==> src/rtl/axi4_lite_slave_ctrl.sv <==
// rtl/axi4_lite_slave_ctrl.sv - AXI4-Lite slave front end producing register-port strobes
// Independent write and read FSMs, one outstanding transaction per direction.
module axi4_lite_slave_ctrl #(
  parameter int ADDR_BITS  = 8,
  parameter int DATA_BITS  = 32,
  parameter int ADDR_LIMIT = 64,
  parameter int RD_LATENCY = 1,
  parameter int STRB_BITS  = DATA_BITS / 8
) (
  input  logic                 clk,
  input  logic                 rst,
  input  logic [ADDR_BITS-1:0] s_axi_awaddr,
  input  logic                 s_axi_awvalid,
  output logic                 s_axi_awready,
  input  logic [DATA_BITS-1:0] s_axi_wdata,
  input  logic [STRB_BITS-1:0] s_axi_wstrb,
  input  logic                 s_axi_wvalid,
  output logic                 s_axi_wready,
  output logic [1:0]           s_axi_bresp,
  output logic                 s_axi_bvalid,
  input  logic                 s_axi_bready,
  input  logic [ADDR_BITS-1:0] s_axi_araddr,
  input  logic                 s_axi_arvalid,
  output logic                 s_axi_arready,
  output logic [DATA_BITS-1:0] s_axi_rdata,
  output logic [1:0]           s_axi_rresp,
  output logic                 s_axi_rvalid,
  input  logic                 s_axi_rready,
  output logic [ADDR_BITS-1:0] wr_addr,
  output logic                 wr_en,
  output logic [DATA_BITS-1:0] wr_data,
  output logic [STRB_BITS-1:0] wr_strb,
  output logic [ADDR_BITS-1:0] rd_addr,
  output logic                 rd_en,
  input  logic [DATA_BITS-1:0] rd_data
);

  localparam int                 LSB_BITS   = $clog2(STRB_BITS);
  localparam logic [ADDR_BITS-1:0] ALIGN_MASK = ~ADDR_BITS'((1 << LSB_BITS) - 1);
  localparam logic [ADDR_BITS:0]   LIMIT      = (ADDR_BITS + 1)'(ADDR_LIMIT);
  localparam logic [2:0]           LAT        = 3'(RD_LATENCY);

  typedef enum logic [1:0] {W_IDLE, W_EXEC, W_RESP} w_state_t;
  typedef enum logic [1:0] {R_IDLE, R_WAIT, R_RESP} r_state_t;

  w_state_t               w_state_q;
  r_state_t               r_state_q;
  logic                   aw_got_q, w_got_q, w_err_q, r_err_q;
  logic [ADDR_BITS-1:0]   wr_addr_q, rd_addr_q;
  logic [DATA_BITS-1:0]   wr_data_q, rdata_q;
  logic [STRB_BITS-1:0]   wr_strb_q;
  logic                   wr_en_q, rd_en_q, bvalid_q, rvalid_q;
  logic [1:0]             bresp_q, rresp_q;
  logic [2:0]             cnt_q;

  logic                   aw_hs, w_hs, ar_hs, wr_ok_d, rd_ok_d;
  logic [ADDR_BITS-1:0]   wr_addr_d, rd_addr_d;

  assign s_axi_awready = (w_state_q == W_IDLE) && !aw_got_q;
  assign s_axi_wready  = (w_state_q == W_IDLE) && !w_got_q;
  assign s_axi_arready = (r_state_q == R_IDLE);

  assign aw_hs = s_axi_awvalid && s_axi_awready;
  assign w_hs  = s_axi_wvalid && s_axi_wready;
  assign ar_hs = s_axi_arvalid && s_axi_arready;

  // Range check uses the address that will be in wr_addr_q once this cycle's AW lands.
  assign wr_addr_d = aw_hs ? (s_axi_awaddr & ALIGN_MASK) : wr_addr_q;
  assign wr_ok_d   = {1'b0, wr_addr_d} < LIMIT;
  assign rd_addr_d = s_axi_araddr & ALIGN_MASK;
  assign rd_ok_d   = {1'b0, rd_addr_d} < LIMIT;

  always_ff @(posedge clk) begin
    if (rst) begin
      w_state_q <= W_IDLE;
      aw_got_q  <= 1'b0;
      w_got_q   <= 1'b0;
      w_err_q   <= 1'b0;
      wr_addr_q <= '0;
      wr_data_q <= '0;
      wr_strb_q <= '0;
      wr_en_q   <= 1'b0;
      bvalid_q  <= 1'b0;
      bresp_q   <= 2'b00;
    end else begin
      case (w_state_q)
        W_IDLE: begin
          if (aw_hs) begin
            wr_addr_q <= wr_addr_d;
            aw_got_q  <= 1'b1;
          end
          if (w_hs) begin
            wr_data_q <= s_axi_wdata;
            wr_strb_q <= s_axi_wstrb;
            w_got_q   <= 1'b1;
          end
          if ((aw_got_q || aw_hs) && (w_got_q || w_hs)) begin
            wr_en_q   <= wr_ok_d;
            w_err_q   <= !wr_ok_d;
            w_state_q <= W_EXEC;
          end
        end
        W_EXEC: begin
          wr_en_q   <= 1'b0;
          aw_got_q  <= 1'b0;
          w_got_q   <= 1'b0;
          bvalid_q  <= 1'b1;
          bresp_q   <= w_err_q ? 2'b10 : 2'b00;
          w_state_q <= W_RESP;
        end
        W_RESP: begin
          if (s_axi_bready) begin
            bvalid_q  <= 1'b0;
            bresp_q   <= 2'b00;
            w_state_q <= W_IDLE;
          end
        end
        default: w_state_q <= W_IDLE;
      endcase
    end
  end

  always_ff @(posedge clk) begin
    if (rst) begin
      r_state_q <= R_IDLE;
      r_err_q   <= 1'b0;
      rd_addr_q <= '0;
      rd_en_q   <= 1'b0;
      cnt_q     <= 3'd0;
      rdata_q   <= '0;
      rresp_q   <= 2'b00;
      rvalid_q  <= 1'b0;
    end else begin
      case (r_state_q)
        R_IDLE: begin
          if (ar_hs) begin
            rd_addr_q <= rd_addr_d;
            rd_en_q   <= rd_ok_d;
            r_err_q   <= !rd_ok_d;
            cnt_q     <= 3'd0;
            r_state_q <= R_WAIT;
          end
        end
        R_WAIT: begin
          rd_en_q <= 1'b0;
          if (r_err_q) begin
            rdata_q   <= '0;
            rresp_q   <= 2'b10;
            rvalid_q  <= 1'b1;
            r_state_q <= R_RESP;
          end else if (cnt_q == LAT) begin
            // cnt_q == 0 is the rd_en cycle, so capture lands RD_LATENCY cycles after it.
            rdata_q   <= rd_data;
            rresp_q   <= 2'b00;
            rvalid_q  <= 1'b1;
            r_state_q <= R_RESP;
          end else begin
            cnt_q <= cnt_q + 3'd1;
          end
        end
        R_RESP: begin
          if (s_axi_rready) begin
            rvalid_q  <= 1'b0;
            rdata_q   <= '0;
            rresp_q   <= 2'b00;
            r_state_q <= R_IDLE;
          end
        end
        default: r_state_q <= R_IDLE;
      endcase
    end
  end

  assign wr_addr      = wr_addr_q;
  assign wr_data      = wr_data_q;
  assign wr_strb      = wr_strb_q;
  assign wr_en        = wr_en_q;
  assign s_axi_bvalid = bvalid_q;
  assign s_axi_bresp  = bresp_q;
  assign rd_addr      = rd_addr_q;
  assign rd_en        = rd_en_q;
  assign s_axi_rdata  = rdata_q;
  assign s_axi_rresp  = rresp_q;
  assign s_axi_rvalid = rvalid_q;

endmodule
==> config.mk <==
export PLATFORM = asap7
export DESIGN_NAME = axi4_lite_slave_ctrl
export DESIGN_NICKNAME = d
export VERILOG_FILES = /design/src/rtl/axi4_lite_slave_ctrl.sv
export SDC_FILE = /design/constraint.sdc
export NUM_CORES = 1
export LEC_CHECK = 0
export BUFFER_PORTS_ARGS = -buffer_cell BUFx2_ASAP7_75t_R
export CORE_MARGIN = 2
export CORE_UTILIZATION = 38
export CORNER = WC
export CTS_BUF_LIST = BUFx8_ASAP7_75t_R
export DETAILED_ROUTE_END_ITERATION = 12
export HOLD_SLACK_MARGIN = 3.0
export SYNTH_ARGS = -nofsm -noshare
export SYNTH_HDL_FRONTEND = slang
export SYNTH_SLANG_ARGS = --single-unit
==> constraint.sdc <==
# times in ps, capacitances in fF
create_clock -name clk -period 460 [get_ports clk]
set_input_delay 46 -clock clk [delete_from_list [all_inputs] [get_ports clk]]
set_output_delay 46 -clock clk [all_outputs]
set_load 0.5 [all_outputs]
==> metrics.md, run 1 <==
| Metric | Value |
|---|---|
| Worst path cell trace | `AND3x2, BUFx5, BUFx2` |
| RSZ-0062 raised after global routing | `no` |
| Total GRT Usage | `6.289%` |
| Critical path peak fanout | `26` |
| Final setup violation count | `0` |
| Clock Latency Late Sink | `78 ps` |
| Clock Tree Buf Depth | `2` |
| Post-route ant nets | `0` |
| IO Pins | `186` |
| P per Cell Area | `6001 nW/um2` |
| Fin Clk Skew | `4.596 ps` |
| First-pass GRT wire length | `2280 um` |
| GPL Wtd Cong | `0.5513` |
| Peak Freq | `2.305 GHz` |
| # diodes | `0` |
| Setup TNS | `0 ps` |
| CTS tree | `done` |
| Area grow syn2layout | `20.21%` |
| Sink Count | `97` |
| Seq. cell area | `28.29 um2` |
| GR Overflow Total | `0` |
| Status | `finished, final reports clean` |
| Share of the synthesized area in the top cell type | `45.02%` |
| CP arrival | `388 ps` |
| Hold path cells | `3` |
| CP peak stage delay | `97 ps` |
| Top post-synthesis cells by area | `DFFHQNx1 45%, OA211x2 9.3%, AO22x2 7.0%` |
| IR drop worst, VDD | `1.876 mV` |
| Leakage | `958.1 nW` |
| Fill cells | `855` |
| Yosys reg bits | `97` |
| Area leader, netlist | `DFFHQNx1` |
| Slowest-stage cell, CP | `DFFHQNx1` |
| Port-buffer cells | `175` |
| DR pass1 iterations | `4` |
| DR vias/cell | `6.178` |
| CTS buffer count | `9` |
| Die H | `16.86 um` |
| Reg2Reg Capture Point | `s_axi_rdata[30]` |
| Ys Warns | `1` |
| Routed len/inst | `2.073 um` |
| Nets | `716` |
| Vias in the first global route | `4,309` |
| Core ar. | `162.4 um2` |
| Hold slack | `8.606 ps` |
| Starting Density | `38.68%` |
| Library cells used by synthesis | `35` |
| Post-synth top flop | `DFFHQNx1` |
| Layout Cells excl Fill | `724` |
| Die ar. | `284.2 um2` |
| Hold Crit Class | `input pin to flop` |
| Routed WL | `1501 um` |
| Hold Path End | `w_state_q[1]` |
| Maxcap violations | `0` |
| Syn Std Cell Area | `62.83 um2` |
| DRT iter0 DRCs | `92` |
| Crit path capture type | `output port` |
| Detail Placement HPWL | `1149 um` |
| Crit start category | `flop` |
| Root Driver | `BUFx8` |
| Minimum clock period | `433.8 ps` |
| Seq/Total Area, Yosys | `45.02%` |
| R2r setup slk | `77 ps` |
| Clk slew on worst S/H paths | `27 ps` |
| Max-slew headroom | `36.97%` |
| Critical path class | `flop to output port` |
| Footprint of the multi-input gates | `21.70 um2` |
| Placed Cells | `675` |
| Hold Startpoint | `s_axi_bready` |
| Final Total Pwr | `0.4532 mW` |
| WP data required | `414 ps` |
| R2r worst-path depth | `5` |
| Worst-margin pin slew | `201.7 ps` |
| DRC | `0` |
| Origin of the critical flop-to-flop path | `r_state_q[0]` |
| Layout cell share with drive strength beyond 1 | `54.44%` |
| Via count | `4,473` |
| DIE WIDTH | `16.86 um` |
| Post-Syn Instances | `478` |
| Largest net degree at the start of global routing | `41` |
| Fin. max-slew vios | `0` |
| Final period util | `94.31%` |
| CTS resizes | `0` |
| Asr flop ratio synth | `0%` |
| Avg Cell Area, Syn | `0.1314 um2` |
| H-Tree Depth | `3` |
| Cell Rows | `47` |
| Final Hold Viols | `0` |
[logic make-up after synthesis]
| group | count (synthesis) | share of synthesized area [%] |
|---|---|---|
| other | 1 | 0.06962 |
| DFF | 97 | 45.02 |
| AOI/OAI and AO/OA | 142 | 25.97 |
| buffers and inverters | 184 | 20.38 |
| and+or+nand+nor | 52 | 8.053 |
| xor gates and xnor gates | 2 | 0.5106 |
[layout by cell type (no fill, tap or decap), types with 2 or more instances in the layout]
cell type  netlist  routed
INVx1           97      96
BUFx8            0      10
DFFHQNx1        97      97
AOI21x1          5       5
INVx2            1       2
AND5x1           2       2
AND3x1           8       8
NOR2x1           7       7
INVx3            0       4
OR2x4            6       6
OR2x2            7       7
BUFx2           39     213
AO21x1          42      42
AO22x1           2       2
XNOR2x2          2       2
AO22x2          30      30
OA211x2         50      50
OA21x2           7       7
AND2x2           2       2
NAND2x1          9       9
OR3x1            5       5
BUFx3           28       2
AO32x1           2       2
TIELOx1          1       6
[how the worst max path moves through the flow]
| stage | start | to | slack, ps | depth (start not counted) |
|---|---|---|---|---|
| 2_1_floorplan | r_state_q[0] | s_axi_rdata[10] | 118 | 5 |
| 3_3_place_gp | r_state_q[0] | s_axi_rdata[0] | 85 | 5 |
| 3_5_place_dp | r_state_q[0] | s_axi_rdata[1] | 80 | 5 |
| 4_1_cts | w_got_q | s_axi_wready | 24 | 3 |
| 5_1_grt | w_got_q | s_axi_wready | 5 | 3 |
| 6_report | w_got_q | s_axi_wready | 26 | 3 |
[worst max-delay path, delay by kind of cell, from the launching register on]
family | cells | cell delay (ps)
DFF | 1 | 97
and+or+nand+nor | 1 | 88
buffers and inverters | 2 | 117
[power by group]
part           total [mW]  switching (mW)  internal (mW)
sequential          0.223         0.00534          0.218
combinational      0.0976          0.0417         0.0553
clock               0.132          0.0693         0.0631
[per-layer routing]
metal,track usage (%),wire length (um),share of wire [%]
M2,13.05,566,38
M3,10.41,586,39
M4,4.451,233,16
M5,3.367,114,7.6
M6,0,0,0
M7,0,0,0
[area by class of cell]
type	instances	share of cell area, %
clock buffer	10	2.317
clock inverter	6	0.6757
inverter	98	5.714
multi-input combinational	196	28.73
sequential	97	37.45
tap	94	3.629
tie	6	0.3475
timing repair buffer	217	21.14
[sequential cells by signal, summed over array words and instances, names as in the netlist, 2 cells and up]
register and count:
cnt_q 3, r_state_q 2, rd_addr 6, s_axi_rdata 32, w_state_q 2, wr_addr 6, wr_data 32, wr_strb 4
[timing repair]
action                    CTS  global route
hold endpoints to repair   32             1
hold buffers               32             1
setup buffers               0             0
[synthesized netlist by cell type (4+ instances only)]
master and number:
AND3x1 8, AO21x1 42, AO22x2 30, AOI21x1 5, BUFx12f 4, BUFx2 39
BUFx3 28, BUFx6f 14, DFFHQNx1 97, INVx1 97, NAND2x1 9, NOR2x1 7
OA211x2 50, OA21x2 7, OR2x2 7, OR2x4 6, OR3x1 5
[through the flow]
stage | cell area [um2] | utilization, % | setup slack [ps]
finish | 75.52 | 46.50 | 26.17
global route | 75.52 | 46.50 | 4.799
CTS | 75.45 | 46.46 | 24.03
detailed placement | 70.86 | 43.63 | 80.34
global placement | 70.86 | 43.63 | 84.59
floorplan | 63.04 | - | 117.7
Note: power is estimated with default switching activity, not from simulation.
==> run 2, diff against run 1 <==
--- a/config.mk
+++ b/config.mk
@@ -6,12 +6,15 @@
 export NUM_CORES = 1
 export LEC_CHECK = 0
 export BUFFER_PORTS_ARGS = -buffer_cell BUFx2_ASAP7_75t_R
+export CELL_PAD_IN_SITES_DETAIL_PLACEMENT = 1
+export CELL_PAD_IN_SITES_GLOBAL_PLACEMENT = 1
 export CORE_MARGIN = 2
-export CORE_UTILIZATION = 38
+export CORE_UTILIZATION = 36
 export CORNER = WC
 export CTS_BUF_LIST = BUFx8_ASAP7_75t_R
 export DETAILED_ROUTE_END_ITERATION = 12
 export HOLD_SLACK_MARGIN = 3.0
+export PLACE_DENSITY_LB_ADDON = 0.1
 export SYNTH_ARGS = -nofsm -noshare
 export SYNTH_HDL_FRONTEND = slang
 export SYNTH_SLANG_ARGS = --single-unit
==> metrics.md, run 2 (synthesized netlist as in run 1, its figures left out) <==
| Metric | Value |
|---|---|
| CP peak stage delay | `96 ps (about the same)` |
| Setup TNS | `0 ps (unchanged)` |
| Via count | `4,442 (-0.69%)` |
| # diodes | `0 (unchanged)` |
| Detail Placement HPWL | `1232 um (+7.2%)` |
| H-Tree Depth | `3 (unchanged)` |
| Minimum clock period | `433.1 ps (-0.7639 ps)` |
| DRT iter0 DRCs | `85 (-7.6%)` |
| Crit start category | `flop` |
| Core ar. | `170.1 um2 (+4.7%)` |
| DIE WIDTH | `17.21 um (+2.1%)` |
| CTS tree | `done` |
| Most frequent cells in the layout | `214 x BUFx2, 97 x DFFHQNx1, 96 x INVx1` |
| Hold Crit Class | `input pin to flop` |
| DRC | `0 (unchanged)` |
| Area grow syn2layout | `20.28% (about the same)` |
| Max-slew headroom | `38.29% (+1.3 points)` |
| IO Pins | `186 (unchanged)` |
| GR Overflow Total | `0 (unchanged)` |
| Vias in the first global route | `4,423 (+2.6%)` |
| Critical path peak fanout | `27 (+3.8%)` |
| Die H | `17.21 um (+2.1%)` |
| Cell Rows | `48 (+2.1%)` |
| Sink Count | `97 (unchanged)` |
| Final setup violation count | `0 (unchanged)` |
| Port-buffer cells | `175 (unchanged)` |
| Maxcap violations | `0 (unchanged)` |
| Clk slew on worst S/H paths | `28 ps (about the same)` |
| Number of setup buffers added after CTS | `0 (unchanged)` |
| CTS buffer count | `9 (unchanged)` |
| Clock Latency Late Sink | `79 ps (about the same)` |
| Slowest-stage cell, CP | `DFFHQNx1` |
| Worst path cell trace | `AND3x2, BUFx5, BUFx2` |
| Largest net degree at the start of global routing | `38 (-7.3%)` |
| Commonest non-fill, non-tap cell in the layout | `BUFx2` |
| Final setup margin | `26.94 ps (+0.7639 ps)` |
| CTS resizes | `0 (unchanged)` |
| Worst slack, placed | `75.79 ps (-4.546 ps)` |
| Final Hold Viols | `0 (unchanged)` |
| Leakage | `958.6 nW (about the same)` |
| Critical path class | `flop to output port` |
| Clock Tree Buf Depth | `2 (unchanged)` |
| Total GRT Usage | `6.607% (+0.32 points)` |
| Final instance area | `75.57 um2 (about the same)` |
| P per Cell Area | `6015 nW/um2 (+0.24%)` |
| Nets | `716 (unchanged)` |
| Crit path capture type | `output port` |
| Die ar. | `296.2 um2 (+4.2%)` |
| Worst-margin pin slew | `197.5 ps (-4.207 ps)` |
| Layout cell share with drive strength beyond 1 | `54.44% (unchanged)` |
| Starting Density | `36.94% (-1.7 points)` |
| Status | `finished, final reports clean` |
| Final period util | `94.14% (-0.17 points)` |
| First-pass GRT wire length | `2476 um (+8.6%)` |
| Routed WL | `1612 um (+7.4%)` |
| Post-route ant nets | `0 (unchanged)` |
| DP Area | `70.83 um2 (about the same)` |
| Peak Freq | `2.309 GHz (+0.18%)` |
| RSZ-0062 raised after global routing | `no` |
| Routed len/inst | `2.220 um (+7.1%)` |
| DR pass1 iterations | `4 (unchanged)` |
| Fin Clk Skew | `5.141 ps (+0.5443 ps)` |
| GPL Wtd Cong | `0.5382 (-2.4%)` |
| Root Driver | `BUFx8` |
| CP arrival | `387 ps (about the same)` |
| Fin. max-slew vios | `0 (unchanged)` |
| WP data required | `414 ps (about the same)` |
| DR vias/cell | `6.118 (-0.97%)` |
| IR drop worst, VDD | `1.581 mV (-16%)` |
run 2: cell types whose count changed in the layout (fill, tap and decap cells not counted):
cell / previous run / this run
INVx2: 2 / 4
INVx3: 4 / 1
BUFx2: 213 / 214
INVx5: 1 / 2
BUFx3: 2 / 1
run 2: final cells by class:
type                    instances  area (um2)
well taps                      96       2.799
multi-input cells             196       21.70
clock inverters                 6      0.5103
clock buffers                  10       1.750
inverters                      98       4.316
tie cells                       6      0.2624
fillers                      1173       94.49
flip-flops and latches         97       28.29
repair buffers                217       15.95
run 2: worst max-delay path: cells and delay by family, from the launching register on:
kind | cells | cell delay, ps
flip-flops | 1 | 96
buffers and inverters | 2 | 119
AND/OR/NAND/NOR | 1 | 87
run 2: final timing paths:
kind                                    from              to  slack (ps)  cells after the start
worst max register to register  r_state_q[0]  s_axi_rdata[0]          73                      5
worst min register to register      cnt_q[0]        cnt_q[0]          83                      1
worst min-delay path                     rst    s_axi_rvalid           7                      2
worst max-delay path                 w_got_q    s_axi_wready          27                      3
run 2: per-stage QoR:
stage	utilization (%)	cells	power (mW)	hold slack [ps]
after global routing	44.44	726	0.4704	3.294
final	44.44	726	0.4546	7.020
after global placement	41.65	676	0.3243	82.56
after detailed placement	41.65	676	0.3252	82.95
after floorplan	-	483	0.3177	56.72
after CTS	44.44	726	0.4597	3.927
run 2: routing by layer:
| layer | part of all wire (%) | wire length, um | GRT usage [%] |
|---|---|---|---|
| M7 | 0 | 0 | 0 |
| M6 | 0 | 0 | 0 |
| M5 | 7.6 | 123 | 3.588 |
| M4 | 13 | 217 | 4.303 |
| M3 | 40 | 647 | 11.39 |
| M2 | 39 | 624 | 13.50 |
run 2: power by group:
part	total (mW)	switching (mW)	internal, mW	leakage, nW
clock network	0.134	0.0705	0.0630	41.1
logic	0.0978	0.0420	0.0551	658
registers	0.223	0.00532	0.218	260
total	0.455	0.118	0.336	959
run 2: what timing repair did:
item,in CTS,in global routing
endpoints found under the setup margin,0,0
hold buffers,34,0
endpoints found under the hold margin,33,0
